<file path="src/rtl/fp_add_sequencer.sv">
// fp_add_sequencer: registered issue/capture stage around a combinational
// single-precision adder. Operands are latched onto add_para1/add_para2, held
// for LATENCY cycles, then add_out/add_under_overflow are captured into a
// first-word-fall-through result FIFO.
// Optional feature macro: FP_ADD_SEQ_BYPASS_EN (special-operand bypass).
//
// Handshakes (both ports): a transfer happens on a rising edge where
// valid && ready are both high. The source holds its payload while valid is
// high, and ready may depend combinationally on sequencer state only.
module fp_add_sequencer #(
    parameter int LATENCY = 1,
    parameter int DEPTH   = 4
) (
    input  logic        clk,
    input  logic        rst,
    input  logic        in_valid,
    output logic        in_ready,
    input  logic [31:0] in_a,
    input  logic [31:0] in_b,
    input  logic        in_sub,
    output logic [31:0] add_para1,
    output logic [31:0] add_para2,
    input  logic [31:0] add_out,
    input  logic        add_under_overflow,
    output logic        res_valid,
    input  logic        res_ready,
    output logic [31:0] res_data,
    output logic        res_flag,
    output logic        busy
);

    localparam int PW = $clog2(DEPTH);
    localparam int CW = PW + 1;

    typedef enum logic [1:0] {
        S_IDLE   = 2'd0,
        S_EXEC   = 2'd1,
        S_BYPASS = 2'd2
    } state_e;

    state_e        state_q, state_d;
    logic [3:0]    cnt_q, cnt_d;
    logic [31:0]   para1_q, para1_d;
    logic [31:0]   para2_q, para2_d;
    logic [32:0]   mem_q [DEPTH];
    logic [32:0]   mem_d [DEPTH];
    logic [PW-1:0] wr_ptr_q, wr_ptr_d;
    logic [PW-1:0] rd_ptr_q, rd_ptr_d;
    logic [CW-1:0] count_q, count_d;
    logic [32:0]   last_q, last_d;

    logic          accept;
    logic          push;
    logic          pop;
    logic [32:0]   push_word;
    logic [31:0]   b_fix;

    // Subtraction is folded into operand B by flipping its sign bit.
    assign b_fix  = {in_b[31] ^ in_sub, in_b[30:0]};

    assign in_ready  = !rst && (state_q == S_IDLE) && (count_q < CW'(DEPTH));
    assign accept    = in_valid && in_ready;
    assign res_valid = (count_q != '0);
    assign pop       = res_valid && res_ready;
    assign add_para1 = para1_q;
    assign add_para2 = para2_q;
    assign busy      = (state_q != S_IDLE);
    // Head shows through when non-empty; otherwise the last popped entry.
    assign res_data  = res_valid ? mem_q[rd_ptr_q][31:0] : last_q[31:0];
    assign res_flag  = res_valid ? mem_q[rd_ptr_q][32]   : last_q[32];

`ifdef FP_ADD_SEQ_BYPASS_EN
    logic [32:0] byp_q, byp_d;
    logic        special;
    logic [32:0] special_res;

    // Classify special operands (NaN/Inf or zero/denormal exponents) at accept.
    always_comb begin
        special     = 1'b1;
        special_res = 33'd0;
        if (in_a[30:23] == 8'hFF || b_fix[30:23] == 8'hFF) begin
            special_res = {1'b1, 32'h7FC0_0000};
        end else if (in_a[30:23] == 8'h00 && b_fix[30:23] == 8'h00) begin
            special_res = {1'b0, in_a[31] & b_fix[31], 31'd0};
        end else if (in_a[30:23] == 8'h00) begin
            special_res = {1'b0, b_fix};
        end else if (b_fix[30:23] == 8'h00) begin
            special_res = {1'b0, in_a};
        end else begin
            special = 1'b0;
        end
    end
`endif

    // Sequencer FSM: next state, operand registers, settle counter, push request.
    always_comb begin
        state_d   = state_q;
        cnt_d     = cnt_q;
        para1_d   = para1_q;
        para2_d   = para2_q;
        push      = 1'b0;
        push_word = 33'd0;
`ifdef FP_ADD_SEQ_BYPASS_EN
        byp_d     = byp_q;
`endif
        case (state_q)
            S_IDLE: begin
                if (accept) begin
                    para1_d = in_a;
                    para2_d = b_fix;
                    cnt_d   = 4'(LATENCY - 1);
`ifdef FP_ADD_SEQ_BYPASS_EN
                    if (special) begin
                        state_d = S_BYPASS;
                        byp_d   = special_res;
                    end else begin
                        state_d = S_EXEC;
                    end
`else
                    state_d = S_EXEC;
`endif
                end
            end
            S_EXEC: begin
                if (cnt_q == 4'd0) begin
                    push      = 1'b1;
                    push_word = {add_under_overflow, add_out};
                    state_d   = S_IDLE;
                end else begin
                    cnt_d = cnt_q - 4'd1;
                end
            end
            S_BYPASS: begin
`ifdef FP_ADD_SEQ_BYPASS_EN
                push      = 1'b1;
                push_word = byp_q;
`endif
                state_d   = S_IDLE;
            end
            default: state_d = S_IDLE;
        endcase
    end

    // Result FIFO: pointer/count update, storage write and last-popped capture.
    always_comb begin
        mem_d    = mem_q;
        wr_ptr_d = wr_ptr_q;
        rd_ptr_d = rd_ptr_q;
        count_d  = count_q;
        last_d   = last_q;
        if (push) begin
            mem_d[wr_ptr_q] = push_word;
            wr_ptr_d        = wr_ptr_q + PW'(1);
        end
        if (pop) begin
            last_d   = mem_q[rd_ptr_q];
            rd_ptr_d = rd_ptr_q + PW'(1);
        end
        if (push && !pop) begin
            count_d = count_q + CW'(1);
        end else if (pop && !push) begin
            count_d = count_q - CW'(1);
        end
    end

    // State register; reset aborts any in-flight operation and clears the FIFO.
    always_ff @(posedge clk) begin
        if (rst) begin
            state_q  <= S_IDLE;
            cnt_q    <= 4'd0;
            para1_q  <= 32'd0;
            para2_q  <= 32'd0;
            wr_ptr_q <= '0;
            rd_ptr_q <= '0;
            count_q  <= '0;
            last_q   <= 33'd0;
            for (int i = 0; i < DEPTH; i++) begin
                mem_q[i] <= 33'd0;
            end
`ifdef FP_ADD_SEQ_BYPASS_EN
            byp_q    <= 33'd0;
`endif
        end else begin
            state_q  <= state_d;
            cnt_q    <= cnt_d;
            para1_q  <= para1_d;
            para2_q  <= para2_d;
            wr_ptr_q <= wr_ptr_d;
            rd_ptr_q <= rd_ptr_d;
            count_q  <= count_d;
            last_q   <= last_d;
            for (int i = 0; i < DEPTH; i++) begin
                mem_q[i] <= mem_d[i];
            end
`ifdef FP_ADD_SEQ_BYPASS_EN
            byp_q    <= byp_d;
`endif
        end
    end

endmodule

</file>
<file path="config.mk">
export PLATFORM = ihp-sg13g2
export DESIGN_NAME = fp_add_sequencer
export DESIGN_NICKNAME = d
export VERILOG_FILES = /design/src/rtl/fp_add_sequencer.sv
export SDC_FILE = /design/constraint.sdc
export NUM_CORES = 1
export LEC_CHECK = 0
export ABC_AREA = 1
export CAP_MARGIN = 20
export CORE_MARGIN = 20
export CORE_UTILIZATION = 55
export DETAILED_ROUTE_END_ITERATION = 7
export DONT_BUFFER_PORTS = 1
export HOLD_SLACK_MARGIN = 0.12
export PLACE_DENSITY = 0.83
export SKIP_LAST_GASP = 1
export SLEW_MARGIN = 20
export SYNTH_ARGS = -nofsm -noshare
export SYNTH_HDL_FRONTEND = slang
export SYNTH_SLANG_ARGS = --single-unit
</file>
<file path="constraint.sdc">
create_clock -name clk -period 1.3 [get_ports clk]
set_input_delay 0.065 -clock clk [delete_from_list [all_inputs] [get_ports clk]]
set_output_delay 0.065 -clock clk [all_outputs]
set_load 0.005 [all_outputs]
</file>
# After elaboration in Yosys (flattened, before gate mapping)
# Index checks and enable logic that the tools add are counted.
# word_totals
output_inout_bits	100
register_bits	242
in_bits	102
word_cells	67
# classes
bitwise	3
eq_ne	4
n_reduce_logical	19
addsub	5
n_mux	20
n_lt_le_gt_ge	4
# op_table
op	count
$mux 33	5
$bwmux 132	1
$bmux 33 s2	1
$demux 33 s2	1
$mux 32	1
$mux 4	2
$pmux 4 s2	1
$logic_and 1x1->1	7
$ge 3x3->1 const B	2
$mux 3	2
$ne 2x2->1 const B	3
$not 2->3	2
$reduce_bool 2->1	3
$add 2x1->2 const B	2
$logic_not 4->1	1
$mux 2	2
$pmux 2 s2	1
$reduce_and 2->1	2
$sub 4x1->4 const B	1
$add 3x1->3 const B	1
$logic_not 1->1	3
$lt 3x1->1 const B	1
$lt 3x3->1 const B	1
$mux 1	3
6 further kinds	6

# Longest topological paths before layout
# Gate-level depths: netlist (run 1).
# depth
word_depth	7
depth_mapped	9

# Worst setup path after synthesis (run 1)
# Ideal clock, no wire load.
# synth_path
path_kind	flip-flop to flip-flop
from	register cnt_q[0]
to	register mem_q[35] (netlist name)
path_stages_with_launch	10
arrival_ns	0.958
n_path_buf	3
t_required_ns	1.170
path_slack_ns	0.212
path_cell_list	dfrbpq_1 > nor2_2 > nand4_1 > buf_4 > nor3_1 > buf_4 > inv_2 > buf_8 > nor2_1 > nor3_1
# synth_via
elab_chain_cells	4
word_cells_on_any_way	6
# synth_lines
element	line	rtl
start: declaration	42	logic [3:0] cnt_q, cnt_d;
start signal: assignment	185	cnt_q <= cnt_d;
$logic_not 4->1 (*)	125	if (cnt_q == 4'd0) begin
$mux 33	125	
$mux 33	106	case (state_q)
$bwmux 132	152	mem_d[wr_ptr_q] = push_word;
end signal: indexed assignment	193	mem_q[i] <= mem_d[i];
end: declaration	45	logic [32:0] mem_q [DEPTH];
# Every way passes the cells marked *; elsewhere a longest branch is shown, timed or not.
# A chain may end at the register's enable or synchronous reset.

# Final worst setup path (run 1)
# layout_path
from	register cnt_q[0]
to	register cnt_q[0]
# layout_via
elab_chain_cells	3
word_cells_on_any_way	6
# layout_lines
element	line
$sub 4x1->4 / $logic_not 4->1 (equally long branches)	130, 125
$mux 4 / $ne 2x2->1 (equally long branches)	-
$pmux 4 s2 / $reduce_and 3->1 (equally long branches)	-
# Several ways; a longest one is shown, not always the timed one. The select of a mux whose other input is x is not followed.

==> summary.txt, run 1 <==
Status
  – Outcome: complete, but fails checks
  – Failing checks: hold timing

Worst setup path
  – CP Class: reg2reg
  – Worst Reg-to-Reg Cells: 14
  – Worst R2R Start: cnt_q[0]$_SDFFE_PP0P_
  – Critical path data required time: 1.46 ns
  – Crit path top cell by count: buf_1
  – R2r endpoint: cnt_q[0]$_SDFFE_PP0P_
  – CP top delay family: buffers and inverters
  – CP cell instances: buf_1 -> buf_1 -> buf_1 -> buf_1 -> buf_1 -> buf_1 -> buf_1 -> buf_1 -> buf_1 -> buf_1 -> buf_1 -> buf_1 -> buf_1 -> a21oi_1
  – CP Launch Type: flop
  – WP buf/inv: 13
  – Worst path slowest cell: dfrbpq_2
  – Slowest stage delay, CP: 0.20 ns
  – Critical Path Sink Type: flop
  – Max FO, Critical Path: 4
  – Worst path arrival time: 1.42 ns
  – Flop-to-flop setup slack: 0.04 ns

Finish
  – Net count reported at finish: 1,914
  – Util after Layout: 72.0%
  – Non-Filler Instances: 1,813
  – Commonest non-fill, non-tap cell in the layout: tiehi
  – Synthesis-to-finish area growth: 27.8%
  – Proportion of layout cells with a drive suffix above 1: 11.1%
  – ANT cells: 0
  – Most frequent cells in the layout: tiehi, dfrbpq_1, nor2_1, a21oi_1, o21ai_1

Synth
  – Post-Syn Instances: 1,343
  – Mapped Area: 0.0213 mm²
  – Synth Register Bits: 241
  – Library cells used by synthesis: 26
  – Syn_area_per_cell: 15.9 µm²
  – Synth warnings: 1
  – Sequential share of the synthesized area: 55.3%

STA
  – Slew Viols, Final: 0
  – Crit path time final: 1.26 ns
  – Period utilisation layout: 96.9%
  – Rel. slew slack: 92.3%
  – F_max: 794 MHz
  – Tightest Pin Transition: 0.194 ns
  – Final Hold Vio Count: 105
  – Max-fanout violation count: 0
  – Hold slack: -0.141 ns
  – RSZ-0062 raised after global routing: yes
  – Skew final: 0.00651 ns
  – Final setup vio count: 0

Routing
  – Via count: 10,688
  – TritonRoute pass-1 iters: 4
  – DRC: 0
  – WL final: 50,300 µm
  – Initial DRC Count: 723
  – Via density: 5.90
  – Drt wl/cell: 27.8 µm
  – Final ANT Viol Nets: 0

Die
  – Starting density of the core: 56.4%
  – DIE AREA: 0.0561 mm²
  – DIE WIDTH: 237 µm
  – Die height: 237 µm
  – # Taps: 0
  – Core region area: 0.0378 mm²
  – Row count: 51
  – Ports: 202

Power and ir drop
  – Leakage Power: 0.872 µW
  – Pwr dens: 847 mW/mm²
  – Peak supply drop: 22.9 mV

Clock network
  – TritonCTS clock tree: built
  – CTS clk-pin slew, worst paths: 0.02 ns
  – Insertion delay to the later sink of the worst-skew pair: 0.29 ns
  – TritonCTS Buffers: 40
  – Root Driver: buf_8
  – Max Root-Sink Buffers: 3
  – Hold buffer count at CTS: 99
  – CTS sink cnt: 241
  – H-tree Lvls: 3

Placement
  – Placer Congestion: 0.500
  – Port bufs: 0
  – DP Cell Count: 1,633
  – Final HPWL DP: 33,600 µm

Global routing
  – First-pass GRT wire length: 74,100 µm
  – Gr ovfl total: 0
  – Vias in the first global route: 10,144
  – Initial antenna violation count: 0
  – Largest net degree at the start of global routing: 108
  – GRT Overall Usage: 11.4%

Hold path
  – Hold path depth: 1
  – Hold endpoint: mem_q[114]$_SDFFE_PP0P_
  – Hold Startpoint: rst
  – Hold crit path type: in2reg

Flow run
  – Max Cap Violations: 0
## where the power goes
part	switching (µW)	internal [µW]	total, µW
Combinational	3120	1940	5070
Sequential	395	11200	11600
Clock	2200	4190	6400
## sequential cells by signal (all words and copies together), names as in the netlist
register / cells
mem_q: 132
rd_ptr_q: 2
last_q: 33
state_q: 1
wr_ptr_q: 2
add_para2: 32
count_q: 3
add_para1: 32
cnt_q: 4
## metal layers
layer	GRT usage [%]	up-vias	wire, µm
Metal4	0.728	5	3050
Metal1	-	5311	-
Metal3	16.3	467	20500
Metal2	29.9	4905	26700
Metal5	0	-	13
## worst reg2reg max path: stages, from the launching register on
cell      delay, ns
dfrbpq_2       0.20
buf_1          0.08
buf_1          0.07
buf_1          0.07
buf_1          0.07
buf_1          0.08
buf_1          0.07
buf_1          0.06
buf_1          0.06
buf_1          0.06
buf_1          0.07
buf_1          0.07
buf_1          0.07
buf_1          0.07
a21oi_1        0.06
## cells by family (layout without fill, tap and decap cells)
group	count (synthesis)	after routing	synth area share [%]
other	1	241	0.0340
buffers and inverters	254	484	9.60
AO/OA/AOI/OAI	406	406	17.6
flip-flops	241	241	55.3
XOR/XNOR	3	3	0.204
AND/OR/NAND/NOR	438	438	17.3
## cell usage after synthesis
cell type	n	area share, %
nand2_2	1	0.051
a21oi_1	205	8.7
buf_4	10	0.68
dfrbpq_1	241	55
nor2_1	239	8.1
nor2_2	3	0.15
buf_8	15	1.7
a22oi_1	34	1.7
tiehi	1	0.034
buf_1	66	2.2
nor3_2	30	2.3
inv_1	144	3.7
nand2_1	49	1.7
and3_1	1	0.060
nor2b_1	2	0.085
nand4_1	1	0.051
nand3_1	6	0.26
xnor2_1	3	0.20
buf_2	13	0.55
a21o_1	1	0.060
o21ai_1	166	7.1
buf_16	3	0.64
nand2b_1	33	1.4
inv_2	2	0.068
nor3_1	73	3.1
inv_8	1	0.085
## per-stage QoR
stage / hold WS [ns] / cell area, µm² / setup TNS, ns / setup slack, ns / power [µW]
after floorplan: 0.183 / 23100 / 0 / 0.212 / 14300
after global placement: 0.187 / 23200 / 0 / 0.0485 / 15500
after detailed placement: 0.191 / 23200 / -0.543 / -0.0438 / 15700
after CTS: -0.0952 / 26600 / -0.00445 / -0.00445 / 22500
after global routing: -0.0788 / 27300 / -1.19 / -0.0647 / 24000
final: -0.141 / 27300 / 0 / 0.0406 / 23100
## area by class of cell
type                            count  area (µm²)
Clock buffer                       42        1710
Clock inverter                      1        5.44
Fill cell                        1583       10600
Inverter                          147         827
Multi-Input combinational cell    847        7620
Sequential cell                   241       11800
Tie cell                          241        1750
Timing Repair Buffer              294        3540
## worst max path at each step
| stage | start | endpoint | slack [ns] | depth (start not counted) |
|---|---|---|---|---|
| after floorplan | cnt_q[0]$_SDFFE_PP0P_ | mem_q[35]$_SDFFE_PP0P_ | 0.21 | 9 |
| after global placement | state_q[0]$_SDFFE_PP0P_ | mem_q[103]$_SDFFE_PP0P_ | 0.05 | 7 |
| after detailed placement | cnt_q[0]$_SDFFE_PP0P_ | mem_q[110]$_SDFFE_PP0P_ | -0.04 | 8 |
| after CTS | rd_ptr_q[0]$_SDFFE_PP0P_ | res_data[23] | -0.004 | 7 |
| after global routing | cnt_q[0]$_SDFFE_PP0P_ | cnt_q[0]$_SDFFE_PP0P_ | -0.06 | 14 |
| final | cnt_q[0]$_SDFFE_PP0P_ | cnt_q[0]$_SDFFE_PP0P_ | 0.04 | 14 |
## timing repair
item / CTS / global route
resized for setup: 25 / 85
hold endpoints to repair: 202 / 105
setup endpoints to repair: 65 / 152
setup buffers: 5 / 33
pin swaps: 3 / 23
No activity file was read; power rests on OpenSTA's default activity.
==> run 2, diff against run 1 <==
Settings changed: CTS_CLUSTER_DIAMETER from default to 150, PLACE_DENSITY 0.83 to 0.86.
Clock period 1.3 ns to 1.1 ns, I/O delays scaled along.
==> summary.txt, run 2 (synthesis results as in run 1) <==
Worst setup path
  – R2r endpoint: mem_q[122]$_SDFFE_PP0P_ (was cnt_q[0]$_SDFFE_PP0P_)
  – CP endpoint: mem_q[122]$_SDFFE_PP0P_ (was cnt_q[0]$_SDFFE_PP0P_)
  – Critical path origin: cnt_q[1]$_SDFFE_PP0P_ (was cnt_q[0]$_SDFFE_PP0P_)
  – Worst path arrival time: 1.59 ns (was 1.42 ns)
  – Flop-to-flop setup slack: -0.37 ns (was 0.04 ns)
  – Max FO, Critical Path: 3 (was 4)
  – Critical Path Sink Type: flop (unchanged)
  – CP Class: reg2reg (unchanged)
  – Worst Reg-to-Reg Cells: 9 (was 14)
  – Critical path data required time: 1.21 ns (was 1.46 ns)
  – CP Launch Type: flop (unchanged)
  – Worst R2R Start: cnt_q[1]$_SDFFE_PP0P_ (was cnt_q[0]$_SDFFE_PP0P_)

Clock network
  – TritonCTS Buffers: 40 (unchanged)
  – Insertion delay to the later sink of the worst-skew pair: 0.30 ns (was 0.29 ns)
  – TritonCTS clock tree: built (unchanged)
  – H-tree Lvls: 3 (unchanged)
  – Root Driver: buf_8 (unchanged)
  – Hold buffer count at CTS: 100 (was 99)
  – CTS clk-pin slew, worst paths: 0.03 ns (was 0.02 ns)
  – CTS sink cnt: 241 (unchanged)
  – Max Root-Sink Buffers: 3 (unchanged)

Routing
  – Final ANT Viol Nets: 0 (unchanged)
  – Initial DRC Count: 1,597 (was 723)
  – WL final: 72,600 µm (was 50,300 µm)
  – Detail Route Metal4 WL: 11,200 µm (was 3050 µm)
  – Wl on Metal2: 35,000 µm (was 26,700 µm)
  – Drt wl/cell: 38.3 µm (was 27.8 µm)
  – Via count: 13,165 (was 10,688)
  – DRC: 0 (unchanged)
  – Via density: 6.94 (was 5.90)
  – TritonRoute pass-1 iters: 5 (was 4)
  – Metal3 WL post-DR: 26,400 µm (was 20,500 µm)

Placement
  – Final HPWL DP: 34,600 µm (was 33,600 µm)
  – Placer Congestion: 0.500 (about the same)
  – DP Cell Count: 1,661 (was 1,633)
  – Port bufs: 0 (unchanged)
  – Post-DP Area: 0.0238 mm² (was 0.0232 mm²)

Die
  – Ports: 202 (unchanged)
  – # Taps: 0 (unchanged)
  – Core region area: 0.0378 mm² (unchanged)
  – DIE AREA: 0.0561 mm² (unchanged)
  – DIE WIDTH: 237 µm (unchanged)
  – Die height: 237 µm (unchanged)
  – Starting density of the core: 56.4% (unchanged)
  – Row count: 51 (unchanged)

Global routing
  – Initial antenna violation count: 0 (unchanged)
  – First-pass GRT wire length: 94,400 µm (was 74,100 µm)
  – Gr ovfl total: 0 (unchanged)
  – Largest net degree at the start of global routing: 108 (unchanged)
  – Vias in the first global route: 11,772 (was 10,144)
  – GRT Overall Usage: 14.9% (was 11.4%)

Status
  – Failing checks: hold timing, setup timing (was hold timing)
  – Outcome: complete, but fails checks (unchanged)

STA
  – Period utilisation layout: 134% (was 96.9%)
  – Crit path time final: 1.47 ns (was 1.26 ns)
  – Max-fanout violation count: 0 (unchanged)
  – Setup tns final: -39.21 ns (was 0 ns)
  – Final setup vio count: 226 (was 0)
  – Hold slack: -0.155 ns (was -0.141 ns)
  – F_max: 679 MHz (was 794 MHz)
  – Rel. slew slack: 89.7% (was 92.3%)
  – Skew final: 0.00855 ns (was 0.00651 ns)
  – Slew Viols, Final: 0 (unchanged)
  – Final Hold Vio Count: 105 (unchanged)
  – RSZ-0062 raised after global routing: yes (unchanged)
  – Final WS setup: -0.373 ns (was 0.0406 ns)
  – Tightest Pin Transition: 0.259 ns (was 0.194 ns)

Hold path
  – Hold crit path type: in2reg (unchanged)

Finish
  – Top reg by flops: mem_q (unchanged)
  – ANT cells: 0 (unchanged)
  – Net count reported at finish: 1,997 (was 1,914)
  – Util after Layout: 82.3% (was 72.0%)
  – Most frequent cells in the layout: tiehi, dfrbpq_1, o21ai_1, inv_1, a21oi_1 (was tiehi, dfrbpq_1, nor2_1, a21oi_1, o21ai_1)
  – Top Registers: mem_q (132), last_q (33) (unchanged)
  – Final Cell Area: 0.0311 mm² (was 0.0273 mm²)
  – Synthesis-to-finish area growth: 45.9% (was 27.8%)
  – Non-Filler Instances: 1,896 (was 1,813)
  – Number of flip-flops in the largest register: 132 (unchanged)
  – Commonest non-fill, non-tap cell in the layout: tiehi (unchanged)
  – Proportion of layout cells with a drive suffix above 1: 25.3% (was 11.1%)

Flow run
  – Max Cap Violations: 0 (unchanged)

Power and ir drop
  – Tot Pwr: 31,100 µW (was 23,100 µW)
  – Pwr dens: 999 mW/mm² (was 847 mW/mm²)
  – Peak supply drop: 21.4 mV (was 22.9 mV)
  – Leakage Power: 0.785 µW (was 0.872 µW)
-- run 2: worst min-delay path by stage --
stage	startpoint	to	slack, ns	cells after the start
2_1_floorplan	add_out[1]	mem_q[100]$_SDFFE_PP0P_	0.17	2
5_1_grt	rst	mem_q[16]$_SDFFE_PP0P_	-0.13	1
4_1_cts	rst	mem_q[14]$_SDFFE_PP0P_	-0.15	1
3_3_place_gp	rst	mem_q[14]$_SDFFE_PP0P_	0.16	1
6_report	rst	mem_q[120]$_SDFFE_PP0P_	-0.15	1
3_5_place_dp	rst	mem_q[14]$_SDFFE_PP0P_	0.17	1
-- run 2: timing repair --
action | in CTS | in global routing
pin swaps | 107 | 103
gates resized for setup | 313 | 159
endpoints found under the hold margin | 203 | 105
setup endpoints to repair | 195 | 263
setup buffers | 89 | 56
-- run 2: worst max-delay path: stages, from the launching register on --
cell and delay, ns:
dfrbpq_2 0.20, nor2_2 0.09, nand4_1 0.14, buf_2 0.13, nor3_2 0.14, buf_2 0.13, buf_8 0.10, buf_2 0.09
nor2_1 0.04, nor3_1 0.22
-- run 2: cell type report --
type                            instances  area [µm²]
Inverter                              147         891
Sequential cell                       241       11800
Fill cell                            1041        6710
Clock buffer                           42        1710
Multi-Input combinational cell        847        8490
Timing Repair Buffer                  377        6470
Tie cell                              241        1750
Clock inverter                          1        5.44
-- run 2: metrics by stage --
step                      hold slack, ns  setup slack (ns)
after floorplan                    0.173            0.0119
after global placement             0.165           -0.0414
after detailed placement           0.168            -0.148
after CTS                         -0.151            -0.109
after global routing              -0.130            -0.439
final                             -0.155            -0.373
-- run 2: routing by layer --
layer	share of wire (%)	vias up	track usage, %
Metal1	-	5487	-
Metal2	48	6356	41.1
Metal3	36	1304	18.9
Metal4	15	18	2.45
Metal5	0.084	-	0
-- run 2: report_power, final --
| group | total [µW] | switching (µW) | internal [µW] |
|---|---|---|---|
| sequential | 13800 | 551 | 13300 |
| combinational | 9410 | 5130 | 4280 |
| clock | 7860 | 2900 | 4960 |
| total | 31100 | 8580 | 22500 |
==> run 3, diff against run 2 <==
Settings changed: ABC_AREA 1 to default, CTS_BUF_LIST from default to sg13g2_buf_16, SLEW_MARGIN 20 to default.
==> summary.txt, run 3 <==
Status
  – Outcome: complete, but fails checks (unchanged)
  – Failing checks: hold timing, setup timing (unchanged)

Routing
  – Drt wl/cell: 34.8 µm (was 38.3 µm)
  – Via density: 6.45 (was 6.94)
  – Via count: 10,464 (was 13,165)
  – Final ANT Viol Nets: 0 (unchanged)
  – DRC: 0 (unchanged)
  – TritonRoute pass-1 iters: 5 (unchanged)
  – Initial DRC Count: 1,030 (was 1,597)
  – Detail Route Metal4 WL: 4850 µm (was 11,200 µm)
  – WL final: 56,400 µm (was 72,600 µm)
  – Wl on Metal2: 31,200 µm (was 35,000 µm)
  – Metal3 WL post-DR: 20,400 µm (was 26,400 µm)

STA
  – Tightest Pin Transition: 0.287 ns (was 0.259 ns)
  – Rel. slew slack: 88.6% (was 89.7%)
  – Slew Viols, Final: 0 (unchanged)
  – Max-fanout violation count: 0 (unchanged)
  – Setup tns final: -21.92 ns (was -39.21 ns)
  – Period utilisation layout: 121% (was 134%)
  – Final Hold Vio Count: 73 (was 105)
  – Crit path time final: 1.33 ns (was 1.47 ns)
  – F_max: 751 MHz (was 679 MHz)
  – Hold slack: -0.116 ns (was -0.155 ns)
  – Final setup vio count: 182 (was 226)
  – Final WS setup: -0.231 ns (was -0.373 ns)
  – RSZ-0062 raised after global routing: yes (unchanged)
  – Skew final: 0.00858 ns (was 0.00855 ns)

Clock network
  – Max Root-Sink Buffers: 3 (unchanged)
  – TritonCTS Buffers: 40 (unchanged)
  – Root Driver: buf_16 (was buf_8)
  – CTS clk-pin slew, worst paths: 0.03 ns (about the same)
  – CTS sink cnt: 241 (unchanged)
  – TritonCTS clock tree: built (unchanged)
  – Insertion delay to the later sink of the worst-skew pair: 0.26 ns (was 0.30 ns)
  – H-tree Lvls: 3 (unchanged)

Worst setup path
  – CP Class: reg2reg (unchanged)
  – Worst R2R Start: cnt_q[3]$_SDFFE_PP0P_ (was cnt_q[1]$_SDFFE_PP0P_)
  – R2r endpoint: mem_q[23]$_SDFFE_PP0P_ (was mem_q[122]$_SDFFE_PP0P_)
  – Worst path arrival time: 1.46 ns (was 1.59 ns)
  – Worst Reg-to-Reg Cells: 9 (unchanged)
  – CP endpoint: mem_q[23]$_SDFFE_PP0P_ (was mem_q[122]$_SDFFE_PP0P_)
  – Critical path data required time: 1.23 ns (was 1.21 ns)
  – Flop-to-flop setup slack: -0.23 ns (was -0.37 ns)
  – Max FO, Critical Path: 7 (was 3)
  – Critical Path Sink Type: flop (unchanged)
  – Critical path origin: cnt_q[3]$_SDFFE_PP0P_ (was cnt_q[1]$_SDFFE_PP0P_)
  – CP Launch Type: flop (unchanged)

Synth
  – Count leader, synth: nand2_1 (was dfrbpq_1)
  – Synth Flop Type: dfrbpq_1 (unchanged)
  – Post-Syn Instances: 1,166 (was 1,343)
  – Sequential share of the synthesized area: 53.9% (was 55.3%)
  – Commonest cells post-synth: nand2_1, dfrbpq_1, a21oi_2, nand2_2, a21oi_1 (was dfrbpq_1, nor2_1, a21oi_1)
  – Yosys top cell by area: dfrbpq_1 (unchanged)
  – Synth warnings: 1 (unchanged)
  – Synth Register Bits: 241 (unchanged)
  – Syn_area_per_cell: 18.8 µm² (was 15.9 µm²)
  – Library cells used by synthesis: 29 (was 26)
  – Mapped Area: 0.0219 mm² (was 0.0213 mm²)
  – Top-area cell type share of the netlist area: 53.9% (was 55.3%)
  – Top post-synthesis cells by area: dfrbpq_1, nand2_1, a21oi_2 (was dfrbpq_1, a21oi_1, nor2_1)

Hold path
  – Hold path depth: 1 (unchanged)
  – Hold crit path type: in2reg (unchanged)

Die
  – Ports: 202 (unchanged)
  – Core region area: 0.0392 mm² (was 0.0378 mm²)
  – DIE WIDTH: 240 µm (was 237 µm)
  – Row count: 52 (was 51)
  – Die height: 240 µm (was 237 µm)
  – Starting density of the core: 55.9% (was 56.4%)
  – DIE AREA: 0.0574 mm² (was 0.0561 mm²)
  – # Taps: 0 (unchanged)

Finish
  – Top Registers: mem_q (132), last_q (33) (unchanged)
  – Final Cell Area: 0.0301 mm² (was 0.0311 mm²)
  – Non-Filler Instances: 1,622 (was 1,896)
  – Top reg by flops: mem_q (unchanged)
  – Number of flip-flops in the largest register: 132 (unchanged)
  – Net count reported at finish: 1,723 (was 1,997)
  – ANT cells: 0 (unchanged)
  – Commonest non-fill, non-tap cell in the layout: tiehi (unchanged)
  – Proportion of layout cells with a drive suffix above 1: 32.9% (was 25.3%)
  – Synthesis-to-finish area growth: 37.6% (was 45.9%)
  – Most frequent cells in the layout: tiehi, nand2_1, dfrbpq_1, nand2_2, a21oi_2 (was tiehi, dfrbpq_1, o21ai_1, inv_1, a21oi_1)

Power and ir drop
  – Pwr dens: 721 mW/mm² (was 999 mW/mm²)
  – Peak supply drop: 13.2 mV (was 21.4 mV)
  – Leakage Power: 0.874 µW (was 0.785 µW)

Global routing
  – Gr ovfl total: 0 (unchanged)
  – Initial antenna violation count: 0 (unchanged)
  – First-pass GRT wire length: 78,000 µm (was 94,400 µm)
  – Vias in the first global route: 9,957 (was 11,772)
  – Largest net degree at the start of global routing: 243 (was 108)
  – GRT Overall Usage: 11.6% (was 14.9%)

Placement
  – Place WS: -0.140 ns (was -0.148 ns)
  – Port bufs: 0 (unchanged)
  – Post-DP Area: 0.0244 mm² (was 0.0238 mm²)
  – Final HPWL DP: 32,800 µm (was 34,600 µm)
  – Placer Congestion: 0.556 (was 0.500)
  – DP Cell Count: 1,431 (was 1,661)

Flow run
  – Max Cap Violations: 0 (unchanged)
run 3: changes by cell type in the layout (fill, tap and decap cells not counted), sizes merged, moves of 34 or more:
cell   delta
nand2   +412
nor2    -234
o21ai   -159
inv     -137
buf     -106
nor3     -99
a22oi    -34
mux2     +34
run 3: timing repair:
action                                  4_1_cts  5_1_grt
hold endpoints to repair                    241      139
gates resized for setup                     135      104
endpoints found under the setup margin      183      261
pin swaps                                    97       43
hold buffers                                 96        4
setup buffers                                25       25
run 3: worst min path at each step:
stage / slack [ns] / to / startpoint
floorplan: 0.15 / mem_q[100]$_SDFFE_PP0P_ / add_out[1]
global placement: 0.16 / mem_q[10]$_SDFFE_PP0P_ / add_out[10]
detailed placement: 0.16 / mem_q[8]$_SDFFE_PP0P_ / add_out[8]
CTS: -0.12 / mem_q[123]$_SDFFE_PP0P_ / add_out[24]
global route: -0.04 / add_para2[4]$_SDFFE_PP0P_ / rst
finish: -0.12 / add_para2[4]$_SDFFE_PP0P_ / rst
run 3: kinds of logic after synthesis:
group,count (synthesis),synth area share [%]
buffers and inverters,108,4.88
other,1,0.0331
and+or+nand+nor,500,19.2
DFF,241,53.9
muxes,67,8.56
AOI/OAI and AO/OA,244,13.1
xor gates and xnor gates,5,0.331
run 3: worst max-delay path, stage by stage (launching register included):
cell	delay, ns
dfrbpq_2	0.19
buf_8	0.08
nor4_2	0.13
buf_2	0.14
nand4_1	0.17
buf_2	0.16
buf_8	0.11
buf_16	0.08
nand2_1	0.06
a21oi_2	0.08
run 3: layer usage:
layer | vias up | global-route usage [%] | share of wire [%]
Metal2 | 5050 | 32.6 | 55
Metal3 | 611 | 15.2 | 36
Metal1 | 4798 | - | -
Metal5 | - | 0 | 0.073
Metal4 | 5 | 0.725 | 8.6
run 3: area by class of cell:
cell class / count / area (µm²)
Inverter: 10 / 56.2
Timing Repair Buffer: 271 / 5150
Sequential cell: 241 / 11800
Clock inverter: 1 / 5.44
Fill cell: 1341 / 9010
Tie cell: 241 / 1750
Multi-Input combinational cell: 816 / 9460
Clock buffer: 42 / 1910
run 3: report_power, final:
group          total (µW)  switching (µW)  internal, µW
logic                1240             594           647
registers           12200            96.8         12100
clock network        8310            2750          5560
total               21700            3440         18300
run 3: through the flow:
stage                     utilization, %  total power [µW]
final                               77.0             21700
after global routing                77.0             22100
after CTS                           74.7             21600
after detailed placement            62.4             13000
after global placement              62.4             13000
after floorplan                        -             12800
